==> src/rtl/serial_link_pkg.sv <==
// Shared definitions for the 4-bit UART-style serial link (receiver and transmitter).
package serial_link_pkg;

  localparam int unsigned FRAME_DATA_BITS = 4;

  localparam logic START_LEVEL = 1'b0;
  localparam logic STOP_LEVEL  = 1'b1;
  localparam logic IDLE_LEVEL  = 1'b1;

  typedef logic [FRAME_DATA_BITS-1:0] frame_data_t;

  typedef enum logic [2:0] {
    IDLE      = 3'd0,
    START     = 3'd1,
    DATA      = 3'd2,
    STOP      = 3'd3,
    WAIT_IDLE = 3'd4
  } link_state_e;

endpackage

==> src/rtl/sync_ff.sv <==
// Multi-stage flop synchronizer for an asynchronous single-bit input.
module sync_ff #(
  parameter int unsigned STAGES    = 2,
  parameter logic        RESET_VAL = 1'b1
) (
  input  logic i_clk,
  input  logic i_rst_n,
  input  logic i_d,
  output logic o_q
);

  logic [STAGES-1:0] r_sync;

  always_ff @(posedge i_clk or negedge i_rst_n) begin
    if (!i_rst_n) begin
      r_sync <= {STAGES{RESET_VAL}};
    end else begin
      r_sync <= {r_sync[STAGES-2:0], i_d};
    end
  end

  assign o_q = r_sync[STAGES-1];

endmodule

==> src/rtl/serial_frame_receiver.sv <==
// Receives start/4-data/stop frames on SIN, samples mid-bit, and presents the
// nibble on held parallel outputs with single-cycle VALID / FRAME_ERR strobes.
module serial_frame_receiver
  import serial_link_pkg::*;
#(
  parameter int unsigned CLKS_PER_BIT = 16,
  parameter int unsigned SYNC_STAGES  = 2
) (
  input  logic CLK,
  input  logic RST_N,
  input  logic SIN,
  output logic OUT1,
  output logic OUT2,
  output logic OUT3,
  output logic OUT4,
  output logic VALID,
  output logic FRAME_ERR,
  output logic BUSY
);

  localparam int unsigned CNT_W = $clog2(CLKS_PER_BIT);
  localparam int unsigned HALF  = CLKS_PER_BIT / 2;
  localparam int unsigned IDX_W = $clog2(FRAME_DATA_BITS);

  localparam logic [CNT_W-1:0] CNT_LAST = CNT_W'(CLKS_PER_BIT - 1);
  localparam logic [CNT_W-1:0] CNT_MID  = CNT_W'(HALF - 1);
  localparam logic [IDX_W-1:0] IDX_LAST = IDX_W'(FRAME_DATA_BITS - 1);

  link_state_e       r_state, w_state_nxt;
  logic [CNT_W-1:0]  r_cnt, w_cnt_nxt;
  logic [IDX_W-1:0]  r_idx, w_idx_nxt;
  frame_data_t       r_shift, w_shift_nxt;
  frame_data_t       r_data, w_data_nxt;
  logic              r_valid, w_valid_nxt;
  logic              r_ferr, w_ferr_nxt;
  logic              r_busy;
  logic              w_s_in;
  logic              w_bit_end;

  sync_ff #(
    .STAGES    (SYNC_STAGES),
    .RESET_VAL (IDLE_LEVEL)
  ) u_sync (
    .i_clk   (CLK),
    .i_rst_n (RST_N),
    .i_d     (SIN),
    .o_q     (w_s_in)
  );

  assign w_bit_end = (r_cnt == CNT_LAST);

  // State and datapath registers; reset aborts any frame in flight.
  always_ff @(posedge CLK or negedge RST_N) begin
    if (!RST_N) begin
      r_state <= IDLE;
      r_cnt   <= '0;
      r_idx   <= '0;
      r_shift <= '0;
      r_data  <= '0;
      r_valid <= 1'b0;
      r_ferr  <= 1'b0;
      r_busy  <= 1'b0;
    end else begin
      r_state <= w_state_nxt;
      r_cnt   <= w_cnt_nxt;
      r_idx   <= w_idx_nxt;
      r_shift <= w_shift_nxt;
      r_data  <= w_data_nxt;
      r_valid <= w_valid_nxt;
      r_ferr  <= w_ferr_nxt;
      r_busy  <= (w_state_nxt != IDLE);
    end
  end

  // Next-state, bit timing and capture logic.
  always_comb begin
    w_state_nxt = r_state;
    w_cnt_nxt   = r_cnt;
    w_idx_nxt   = r_idx;
    w_shift_nxt = r_shift;
    w_data_nxt  = r_data;
    w_valid_nxt = 1'b0;
    w_ferr_nxt  = 1'b0;

    case (r_state)
      IDLE: begin
        if (w_s_in == START_LEVEL) begin
          w_state_nxt = START;
          w_cnt_nxt   = '0;
        end
      end

      START: begin
        if (r_cnt == CNT_MID) begin
          w_cnt_nxt = '0;
          if (w_s_in == START_LEVEL) begin
            w_state_nxt = DATA;
            w_idx_nxt   = '0;
          end else begin
            w_state_nxt = IDLE;
          end
        end else begin
          w_cnt_nxt = r_cnt + CNT_W'(1);
        end
      end

      DATA: begin
        if (w_bit_end) begin
          w_shift_nxt[r_idx] = w_s_in;
          w_cnt_nxt          = '0;
          w_idx_nxt          = r_idx + IDX_W'(1);
          if (r_idx == IDX_LAST) begin
            w_state_nxt = STOP;
          end
        end else begin
          w_cnt_nxt = r_cnt + CNT_W'(1);
        end
      end

      STOP: begin
        if (w_bit_end) begin
          w_cnt_nxt = '0;
          if (w_s_in == STOP_LEVEL) begin
            w_data_nxt  = r_shift;
            w_valid_nxt = 1'b1;
            w_state_nxt = IDLE;
          end else begin
            w_ferr_nxt  = 1'b1;
            w_state_nxt = WAIT_IDLE;
          end
        end else begin
          w_cnt_nxt = r_cnt + CNT_W'(1);
        end
      end

      // A held-low break must release before another start bit is accepted.
      WAIT_IDLE: begin
        if (w_s_in == IDLE_LEVEL) begin
          w_state_nxt = IDLE;
        end
      end

      default: begin
        w_state_nxt = IDLE;
        w_cnt_nxt   = '0;
        w_idx_nxt   = '0;
      end
    endcase
  end

  assign OUT1      = r_data[0];
  assign OUT2      = r_data[1];
  assign OUT3      = r_data[2];
  assign OUT4      = r_data[3];
  assign VALID     = r_valid;
  assign FRAME_ERR = r_ferr;
  assign BUSY      = r_busy;

endmodule

==> config.mk <==
export PLATFORM = ihp-sg13g2
export DESIGN_NAME = serial_frame_receiver
export DESIGN_NICKNAME = d
export VERILOG_FILES = /design/src/rtl/serial_link_pkg.sv /design/src/rtl/sync_ff.sv /design/src/rtl/serial_frame_receiver.sv
export SDC_FILE = /design/constraint.sdc
export NUM_CORES = 1
export LEC_CHECK = 0
export BUFFER_PORTS_ARGS = -buffer_cell sg13g2_buf_2
export CORE_MARGIN = 22
export CORE_UTILIZATION = 40
export DETAILED_ROUTE_END_ITERATION = 16
export PLACE_DENSITY = 0.62
export SYNTH_ARGS = -nofsm -noshare
export SYNTH_HDL_FRONTEND = slang
export SYNTH_SLANG_ARGS = --single-unit
==> constraint.sdc <==
create_clock -name CLK -period 1.1 [get_ports CLK]
set_clock_uncertainty 0.2 [all_clocks]
set_input_delay 0.22 -clock CLK [delete_from_list [all_inputs] [get_ports CLK]]
set_output_delay 0.22 -clock CLK [all_outputs]
set_load 0.01 [all_outputs]
==> flow_summary.toml, run 1 <==
[cells_and_area]
final_nets = 138
drive_gt1_share_pct = 25.19
layoutNonFillerInstCount = 135
diodes = 0
area_growth_pct = 17.41
utilization_pct = 47.88

[die]
die_w_um = 113.2
die_h_um = 113.2
pin_count = 10
rows = 18
taps = 0
core_area_um2 = 4703
die_area_um2 = 12820
start_util_pct = 40.78

[routing]
drt-initial-drc-count = 54
via_per_inst = 6.074
ant_nets = 0
drc = 0
metal3_wirelength_mm = 1.318
post_drt_wl_per_cell_um = 23.27
dr_total_vias = 820
drt-metal2-wl_mm = 1.709
metal4_length_um = 114
drtPass1Iterations = 4
finalWirelength_mm = 3.142
routed.top_layer = "Metal4"

[run_status]
violations = "setup timing"
status = "finished with violations"

[timing]
fanout_violations = 0
clock.fmax_mhz = 817.2
slew_headroom_pct = 92.48
tightest_slew_ps = 188.5
drv_slew = 0
finalHoldViolCount = 0
rsz0062_at_grt = "true"
setup_viol = 14
timing.final.ws_setup_ps = -123.6
finalCritPeriodShare_pct = 111.2
min_period_ps = 1224
hold_ws_ps = 6.781

[worst_setup_path]
max_stage_delay_ps = 210
crit_arrival_ps = 1100
cpMaxStageDelayCell = "dfrbpq_2"
worstPathRequired_ps = 980
crit_fanout = 5
crit_chain = "nand3_1 > nor3_2 > and3_2 > mux2_1"
critPathBufInv = 0
cp_top_family = "simple AND/OR/NAND/NOR gates"
cp-start-kind = "flop"
critPathCaptureType = "flop"
critPathKind = "reg -> reg"

[logic_synthesis]
synth_area_leaders = "dfrbpq_1, mux2_1, buf_8, nor2_1, a22oi_1"
synth_fp_nets = 97
syn_area_per_cell_um2 = 20.40
synth-seq-cells = 22
ys_seq_area_share_pct = 56.20
synth_top_area_share_pct = 56.20
synth_cell_types = 28
syn_area_um2 = 1918
yosysWarnings = 1
yosys.area.top_type = "dfrbpq_1"
syn-instance-count = 94

[min_path]
hold_class = "reg -> reg"

[clock_tree]
path_clk_slew_ps = 70
worstSkewPairLatency_ps = 200
cts_buffer_depth = 2
root_buffer = "buf_2"
htree_num_levels = 2
cts_tree = "built"
clock_sinks = 22
numCtsBuffers = 5

[power_and_ir_drop]
total_power_uw = 2147
p_per_area_nw_per_um2 = 953.6
p_leak_uw = 0.1643
peakVddDrop_uv = 6964

[grt]
antenna_found_initial = 0
grt_max_degree = 9
overflow = 0
grt_pass1_vias = 829
grt.total_usage_pct = 3.639
grt_pass1_wl_mm = 4.960

[place]
dpl.hpwl_mm = 2.205
place.gp.congestion = 0.4632
numPortBuffers = 9
dp_cells = 121

[job]
max_cap_violations = 0
==> timing repair <==
item | CTS | global route
gates resized for setup | 4 | 8
setup buffers | 5 | 3
setup endpoints to repair | 12 | 18
endpoints found under the hold margin | 1 | 0
hold buffers | 1 | 0
pin swaps | 5 | 7
==> cell usage after synthesis, drive strengths merged <==
| cell | number |
|---|---|
| a22oi | 5 |
| nor2 | 9 |
| inv | 8 |
| a221oi | 3 |
| dfrbpq | 22 |
| buf | 6 |
| nor4 | 2 |
| nand2 | 3 |
| nor3 | 1 |
| a21oi | 5 |
| o21ai | 2 |
| mux2 | 9 |
| a21o | 2 |
| nand2b | 1 |
| nand3 | 2 |
| xnor2 | 2 |
| nand4 | 2 |
| xor2 | 1 |
| and3 | 3 |
| nor2b | 1 |
| nand3b | 2 |
| or4 | 1 |
| and2 | 2 |
==> path summary, 6_finish.rpt <==
kind | startpoint | to | slack, ps | depth (start not counted)
max | r_cnt[2] | r_data[0] | -120 | 4
min | u_sync.r_sync[0] | u_sync.r_sync[1] | 7 | 0
max reg2reg | r_cnt[2] | r_data[0] | -120 | 4
min reg2reg | u_sync.r_sync[0] | u_sync.r_sync[1] | 7 | 0
max in group asynchronous | RST_N | r_data[3] | 480 | 2
min in group asynchronous | RST_N | u_sync.r_sync[0] | 90 | 1
==> layout by cell type, fill, tap and decap left out, types with 2 or more instances in the layout <==
master / n
nand3b_1: 2
buf_2: 19
dfrbpq_2: 5
mux2_1: 9
nand2_2: 2
a22oi_1: 5
inv_1: 9
a221oi_1: 3
buf_1: 23
nor4_2: 2
buf_8: 2
nand3_1: 2
nor2_1: 8
and3_1: 2
a21oi_1: 5
o21ai_1: 2
a21o_1: 2
xnor2_1: 2
nand4_1: 2
and2_1: 2
dfrbpq_1: 17
==> layout make-up <==
cell class | count | area [um2]
Clock buffer | 5 | 45.36
Clock inverter | 2 | 10.89
Fill cell | 275 | 2451
Inverter | 8 | 45.36
Multi-Input combinational cell | 58 | 705.8
Sequential cell | 22 | 1087
Timing Repair Buffer | 40 | 357.4
==> layer usage <==
layer   vias to the layer above  GRT usage, %
Metal4                        0        0.1544
Metal1                      430             -
Metal3                       20         5.295
Metal2                      370         9.730
Metal5                        -             0
==> sequential cells by signal (all words and copies together), names as in the netlist <==
| signal | count |
|---|---|
| r_cnt | 4 |
| r_data | 4 |
| r_shift | 4 |
| r_state | 3 |
| r_idx | 2 |
| u_sync.r_sync | 2 |
| BUSY | 1 |
| FRAME_ERR | 1 |
| VALID | 1 |
==> cell families (layout without fill, tap and decap cells) <==
kind of cell | count (synthesis) | count (layout) | synth area share, %
simple gates | 29 | 29 | 15.33
buf+inv | 14 | 55 | 7.948
mux | 9 | 9 | 8.516
flops | 22 | 22 | 56.20
compound gates | 17 | 17 | 9.736
xor+xnor | 3 | 3 | 2.271
==> power breakdown <==
| part | switching, uW | total (uW) | internal (uW) |
|---|---|---|---|
| combinational | 285 | 546 | 261 |
| clock | 170 | 267 | 96.6 |
| sequential | 64.3 | 1330 | 1270 |
==> per-stage QoR <==
step / TNS, ps / setup slack [ps] / area [um2]
2_1_floorplan: -194.2 / -48.54 / 1921
3_3_place_gp: -259.4 / -39.99 / 2105
3_5_place_dp: -356.4 / -74.87 / 2105
4_1_cts: -486.4 / -70.60 / 2219
5_1_grt: -2067 / -170.8 / 2252
6_report: -1164 / -123.6 / 2252
Power figures use the tool's default switching activity.
==> run 2: changes to the inputs <==
- ABC_AREA: unset -> 1
- SYNTH_HIERARCHICAL: unset -> 1
==> flow_summary.toml, run 2 <==
[run_status]
status = "finished clean"

[logic_synthesis]
synthFlopType = "dfrbpq_1"
synth_most_common_cell = "nand2_1"
synth-seq-cells = 22
synth_top_area_share_pct = 57.90
ys_seq_area_share_pct = 57.90
synth_fp_nets = 123
synth_cell_types = 18
yosys.area.top_type = "dfrbpq_1"
yosys-top-cells-count = "nand2_1, dfrbpq_1, inv_1, nor2_1, o21ai_1"
syn-instance-count = 120
syn_area_per_cell_um2 = 15.51
yosysWarnings = 4
syn_area_um2 = 1862
synth_area_leaders = "dfrbpq_1, nand2_1, nor2_1, o21ai_1, inv_1"

[worst_setup_path]
rr_worst_depth = 8
r2r_start = "r_cnt[0]"
reg2reg_slack_ps = 7
endpoint = "r_idx[1]"
crit_fanout = 5
cp-start-kind = "flop"
timing.rr.end = "r_idx[1]"
worstPathRequired_ps = 990
critPathKind = "reg -> reg"
critPathCaptureType = "flop"
crit_arrival_ps = 980
critPathLaunch = "r_cnt[0]"

[cells_and_area]
utilization_pct = 52.02
fill_cells = 251
fin_area_um2 = 2263
area_growth_pct = 21.54
drive_gt1_share_pct = 27.61
multi_input_area_um2 = 709.4
seqCellArea_um2 = 1081
final_common_cell = "nand2_1"
most-common-layout-cells = "nand2_1, buf_1, dfrbpq_1"
reg_top3 = "r_cnt (4), r_data (4), r_shift (4)"
layoutNonFillerInstCount = 163
final_nets = 166
diodes = 0

[timing]
finalHoldViolCount = 0
hold_ws_ps = 3.679
tightest_slew_ps = 263.5
setup_viol = 0
clock.fmax_mhz = 914.7
drv_slew = 0
min_period_ps = 1093
rsz0062_at_grt = "true"
fin_tns_setup_ps = 0
slew_headroom_pct = 89.49
fanout_violations = 0
finalCritPeriodShare_pct = 99.38

[clock_tree]
clock_sinks = 22
htree_num_levels = 2
worstSkewPairLatency_ps = 200
cts_buffer_depth = 2
numCtsBuffers = 5
cts_tree = "built"
root_buffer = "buf_2"
path_clk_slew_ps = 70

[die]
core_area_um2 = 4349
die_area_um2 = 12590
pin_count = 10
taps = 0
die_h_um = 112.2
rows = 17
die_w_um = 112.2
start_util_pct = 42.80

[grt]
use_metal4_pct = 0
antenna_found_initial = 0
grt_max_degree = 9
grt_pass1_wl_mm = 4.464
overflow = 0
busiest_layer = "Metal2"
grt_pass1_vias = 814
grt.total_usage_pct = 3.298
grt_util_metal3_pct = 5.239
grtUsagemetal2_pct = 8.346

[routing]
ant_nets = 0
via_per_inst = 5.153
finalWirelength_mm = 2.783
drtPass1Iterations = 4
drt-initial-drc-count = 60
post_drt_wl_per_cell_um = 17.07
dr_total_vias = 840
drc = 0

[job]
max_cap_violations = 0

[power_and_ir_drop]
p_per_area_nw_per_um2 = 967.6
p_leak_uw = 0.1418
peakVddDrop_uv = 8153

[place]
dpl.hpwl_mm = 2.054
place_area_um2 = 2063
numPortBuffers = 9
place.gp.congestion = 0.4792
dp_cells = 145

[min_path]
hold_class = "reg -> reg"
## run 2: cell types whose count changed after synthesis, sizes merged, moves of 3 or more
cell	change
nor2	+7
buf	-5
nand2	+29
inv	+10
a22oi	-4
nand3	+4
mux2	-9
a221oi	-3
o21ai	+9
and3	-3
## run 2: how the worst min path moves through the flow
stage                     start                to  slack [ps]  cells past startpoint
2_1_floorplan  u_sync/r_sync[0]  u_sync/r_sync[1]         -20                      0
3_3_place_gp   u_sync/r_sync[0]  u_sync/r_sync[1]         -10                      0
3_5_place_dp   u_sync/r_sync[0]  u_sync/r_sync[1]         -10                      0
4_1_cts        u_sync/r_sync[0]  u_sync/r_sync[1]           6                      0
5_1_grt        u_sync/r_sync[0]  u_sync/r_sync[1]          10                      0
6_report       u_sync/r_sync[0]  u_sync/r_sync[1]           4                      0
## run 2: cells by family (layout without fill, tap and decap cells)
group | Yosys count | in the layout | share of synthesized area [%]
buf+inv | 19 | 62 | 6.335
compound gates | 17 | 17 | 8.673
simple gates | 62 | 62 | 27.10
flops | 22 | 22 | 57.90
## run 2: report_power, final
part	switching (uW)	internal (uW)	total [uW]
Clock	165	96.2	262
Sequential	59.0	1310	1370
Combinational	309	252	562
## run 2: metrics by stage
| step | total power (uW) | setup slack [ps] |
|---|---|---|
| floorplan | 1675 | 51.61 |
| global placement | 1828 | -48.51 |
| detailed placement | 1846 | -66.34 |
| CTS | 2142 | -34.74 |
| global route | 2305 | -85.87 |
| finish | 2189 | 6.789 |
## run 2: critical path: stages, from the launching register on
cell and delay [ps]:
dfrbpq_2 200, nand2_2 70, nor3_2 130, buf_1 110
nor2_2 40, nor2b_2 60, nand2_2 60, nand2_1 40
nand2_1 50
## run 2: area by class of cell
cell class	instances	share of cell area [%]
Multi-Input combinational cell	79	31.36
Clock buffer	5	2.005
Timing Repair Buffer	37	13.71
Clock inverter	2	0.4812
Inverter	18	4.651
Sequential cell	22	47.79
## run 2: repair_timing
action,4_1_cts,5_1_grt
setup buffers,3,7
hold buffers,1,0
hold endpoints to repair,1,0
pin swaps,2,12
resized for setup,10,8
endpoints found under the setup margin,10,17
## run 2: metal layers
layer | share of wire (%) | routed length [um]
Metal2 | 53 | 1464
Metal3 | 45 | 1260
Metal4 | 2.1 | 58
Metal5 | 0 | 0
==> run 3: changes to the inputs <==
- ABC_AREA: 1 -> unset
==> flow_summary.toml, run 3 <==
[logic_synthesis]
synth_xor_area_share_pct = 1.587
syn-instance-count = 95
synth_cell_types = 25
synth-simple-area-share_pct = 18.55
synth_area_leaders = "dfrbpq_1, mux2_1, nor2_1, inv_1, nand2_1"
synth_top_area_share_pct = 58.93
syn_area_um2 = 1829
synth_compound_area_share_pct = 7.730
syn_area_per_cell_um2 = 19.25
yosys-top-cells-count = "dfrbpq_1, nor2_1, inv_1, mux2_1, nand2_1"
ys_seq_area_share_pct = 58.93
synth_most_common_cell = "dfrbpq_1"
synth-seq-cells = 22
synthFlopType = "dfrbpq_1"
synthMuxAreaShare_pct = 8.929
yosysWarnings = 4
yosys.area.top_type = "dfrbpq_1"
synth_fp_nets = 98
synth_comb_area_leader = "simple AND/OR/NAND/NOR gates"

[cells_and_area]
fill_cells = 247
most-common-layout-cells = "buf_1, buf_2, dfrbpq_1"
fin_area_um2 = 2321
utilization_pct = 53.74
reg_top3 = "r_cnt (4), r_data (4), r_shift (4)"
final_common_cell = "buf_1"
layoutNonFillerInstCount = 148
diodes = 0
final_nets = 150
drive_gt1_share_pct = 25.00
area_growth_pct = 26.89

[grt]
antenna_found_initial = 0
grt.total_usage_pct = 3.613
overflow = 0
grt_max_degree = 9
grt_pass1_vias = 868
grt_pass1_wl_mm = 4.852

[worst_setup_path]
crit_chain = "buf_1 > nand3_1 > or4_1 > a221oi_1 > a22oi_1"
max_stage_delay_ps = 210
cp-start-kind = "flop"
worstPathRequired_ps = 980
critPathCaptureType = "flop"
crit_arrival_ps = 1040
cpMaxStageDelayCell = "a221oi_1"
crit_fanout = 3
critPathKind = "reg -> reg"

[place]
place_area_um2 = 2126
dp_cells = 130
place.gp.congestion = 0.4541
numPortBuffers = 9
dpl.hpwl_mm = 2.154

[die]
die_area_um2 = 12460
core_area_um2 = 4318
rows = 17
taps = 0
die_w_um = 111.6
die_h_um = 111.6
start_util_pct = 42.35
pin_count = 10

[timing]
fanout_violations = 0
finalHoldViolCount = 0
clock.fmax_mhz = 860.8
tightest_slew_ps = 185.4
finalCritPeriodShare_pct = 105.6
min_period_ps = 1162
timing.final.ws_setup_ps = -61.76
drv_slew = 0
slew_headroom_pct = 92.61
setup_viol = 11
rsz0062_at_grt = "true"
fin_tns_setup_ps = -490.3

[clock_tree]
numCtsBuffers = 5
path_clk_slew_ps = 70
worstSkewPairLatency_ps = 200
root_buffer = "buf_2"
cts_tree = "built"
htree_num_levels = 2
clock_sinks = 22
cts_buffer_depth = 2

[routing]
drtPass1Iterations = 4
post_drt_wl_per_cell_um = 19.66
ant_nets = 0
drc = 0
via_per_inst = 5.649
drt-initial-drc-count = 55
dr_total_vias = 836
finalWirelength_mm = 2.909

[power_and_ir_drop]
peakVddDrop_uv = 11390
p_leak_uw = 0.1348
p_per_area_nw_per_um2 = 954.3

[min_path]
hold_class = "reg -> reg"

[run_status]
violations = "setup timing"
status = "finished with violations"

[job]
max_cap_violations = 0
run 3: cell count changes after synthesis, moves of 6 or more:
cell,delta
mux2_1,+9
inv_1,-6
nand2_1,-23
o21ai_1,-9
run 3: cell families after synthesis:
kind of cell           Yosys count
AND/OR/NAND/NOR                 36
XOR/XNOR                         2
buffers and inverters           13
flip-flops                      22
AO/OA/AOI/OAI                   13
multiplexers                     9
run 3: per-stage QoR:
stage | setup slack [ps] | total power [uW] | hold WS (ps)
2_1_floorplan | -123.7 | 1658 | -16.42
3_3_place_gp | -58.43 | 1854 | -3.711
3_5_place_dp | -60.59 | 1876 | -3.667
4_1_cts | -72.77 | 2198 | 15.61
5_1_grt | -136.3 | 2326 | 23.75
6_report | -61.76 | 2215 | 12.23
run 3: power breakdown:
group	switching, uW	total [uW]	internal, uW
clock	165	272	106
combinational	308	607	299
sequential	63.7	1340	1270
total	537	2210	1680
run 3: what timing repair did:
action / CTS / global route
cloned: 0 / 0
gates resized for setup: 5 / 5
pin swaps: 13 / 8
setup buffers: 7 / 2
hold buffers: 1 / 0
endpoints found under the setup margin: 19 / 20
hold endpoints to repair: 1 / 0
run 3: final timing paths:
check | from | endpoint | slack, ps | depth (start not counted)
max | r_cnt[1] | r_idx[1] | -60 | 5
min | u_sync/r_sync[0] | u_sync/r_sync[1] | 10 | 0
max reg2reg | r_cnt[1] | r_idx[1] | -60 | 5
min reg2reg | u_sync/r_sync[0] | u_sync/r_sync[1] | 10 | 0
max in group asynchronous | RST_N | r_shift[0] | 430 | 2
min in group asynchronous | RST_N | u_sync/r_sync[0] | 60 | 1
run 3: cell type report:
cell class                      count  area [um2]  area share, %
Inverter                           11       63.50          2.737
Sequential cell                    22        1087          46.83
Clock buffer                        6       52.62          2.267
Timing Repair Buffer               47       391.9          16.89
Clock inverter                      2       10.89         0.4691
Multi-Input combinational cell     60       714.9          30.81
run 3: worst max-delay path, delay by kind of cell, from the launching register on:
kind | cells | cell delay [ps]
simple gates | 2 | 280
flops | 1 | 200
buf+inv | 1 | 70
compound gates | 2 | 300
run 3: metal layers:
| layer | share of wire [%] | wire [um] | GRT usage (%) | vias to the layer above |
|---|---|---|---|---|
| Metal5 | 0 | 0 | 0 | - |
| Metal4 | 2.8 | 80 | 0 | 0 |
| Metal3 | 42 | 1217 | 5.376 | 17 |
| Metal2 | 55 | 1610 | 9.635 | 367 |
| Metal1 | - | - | - | 452 |
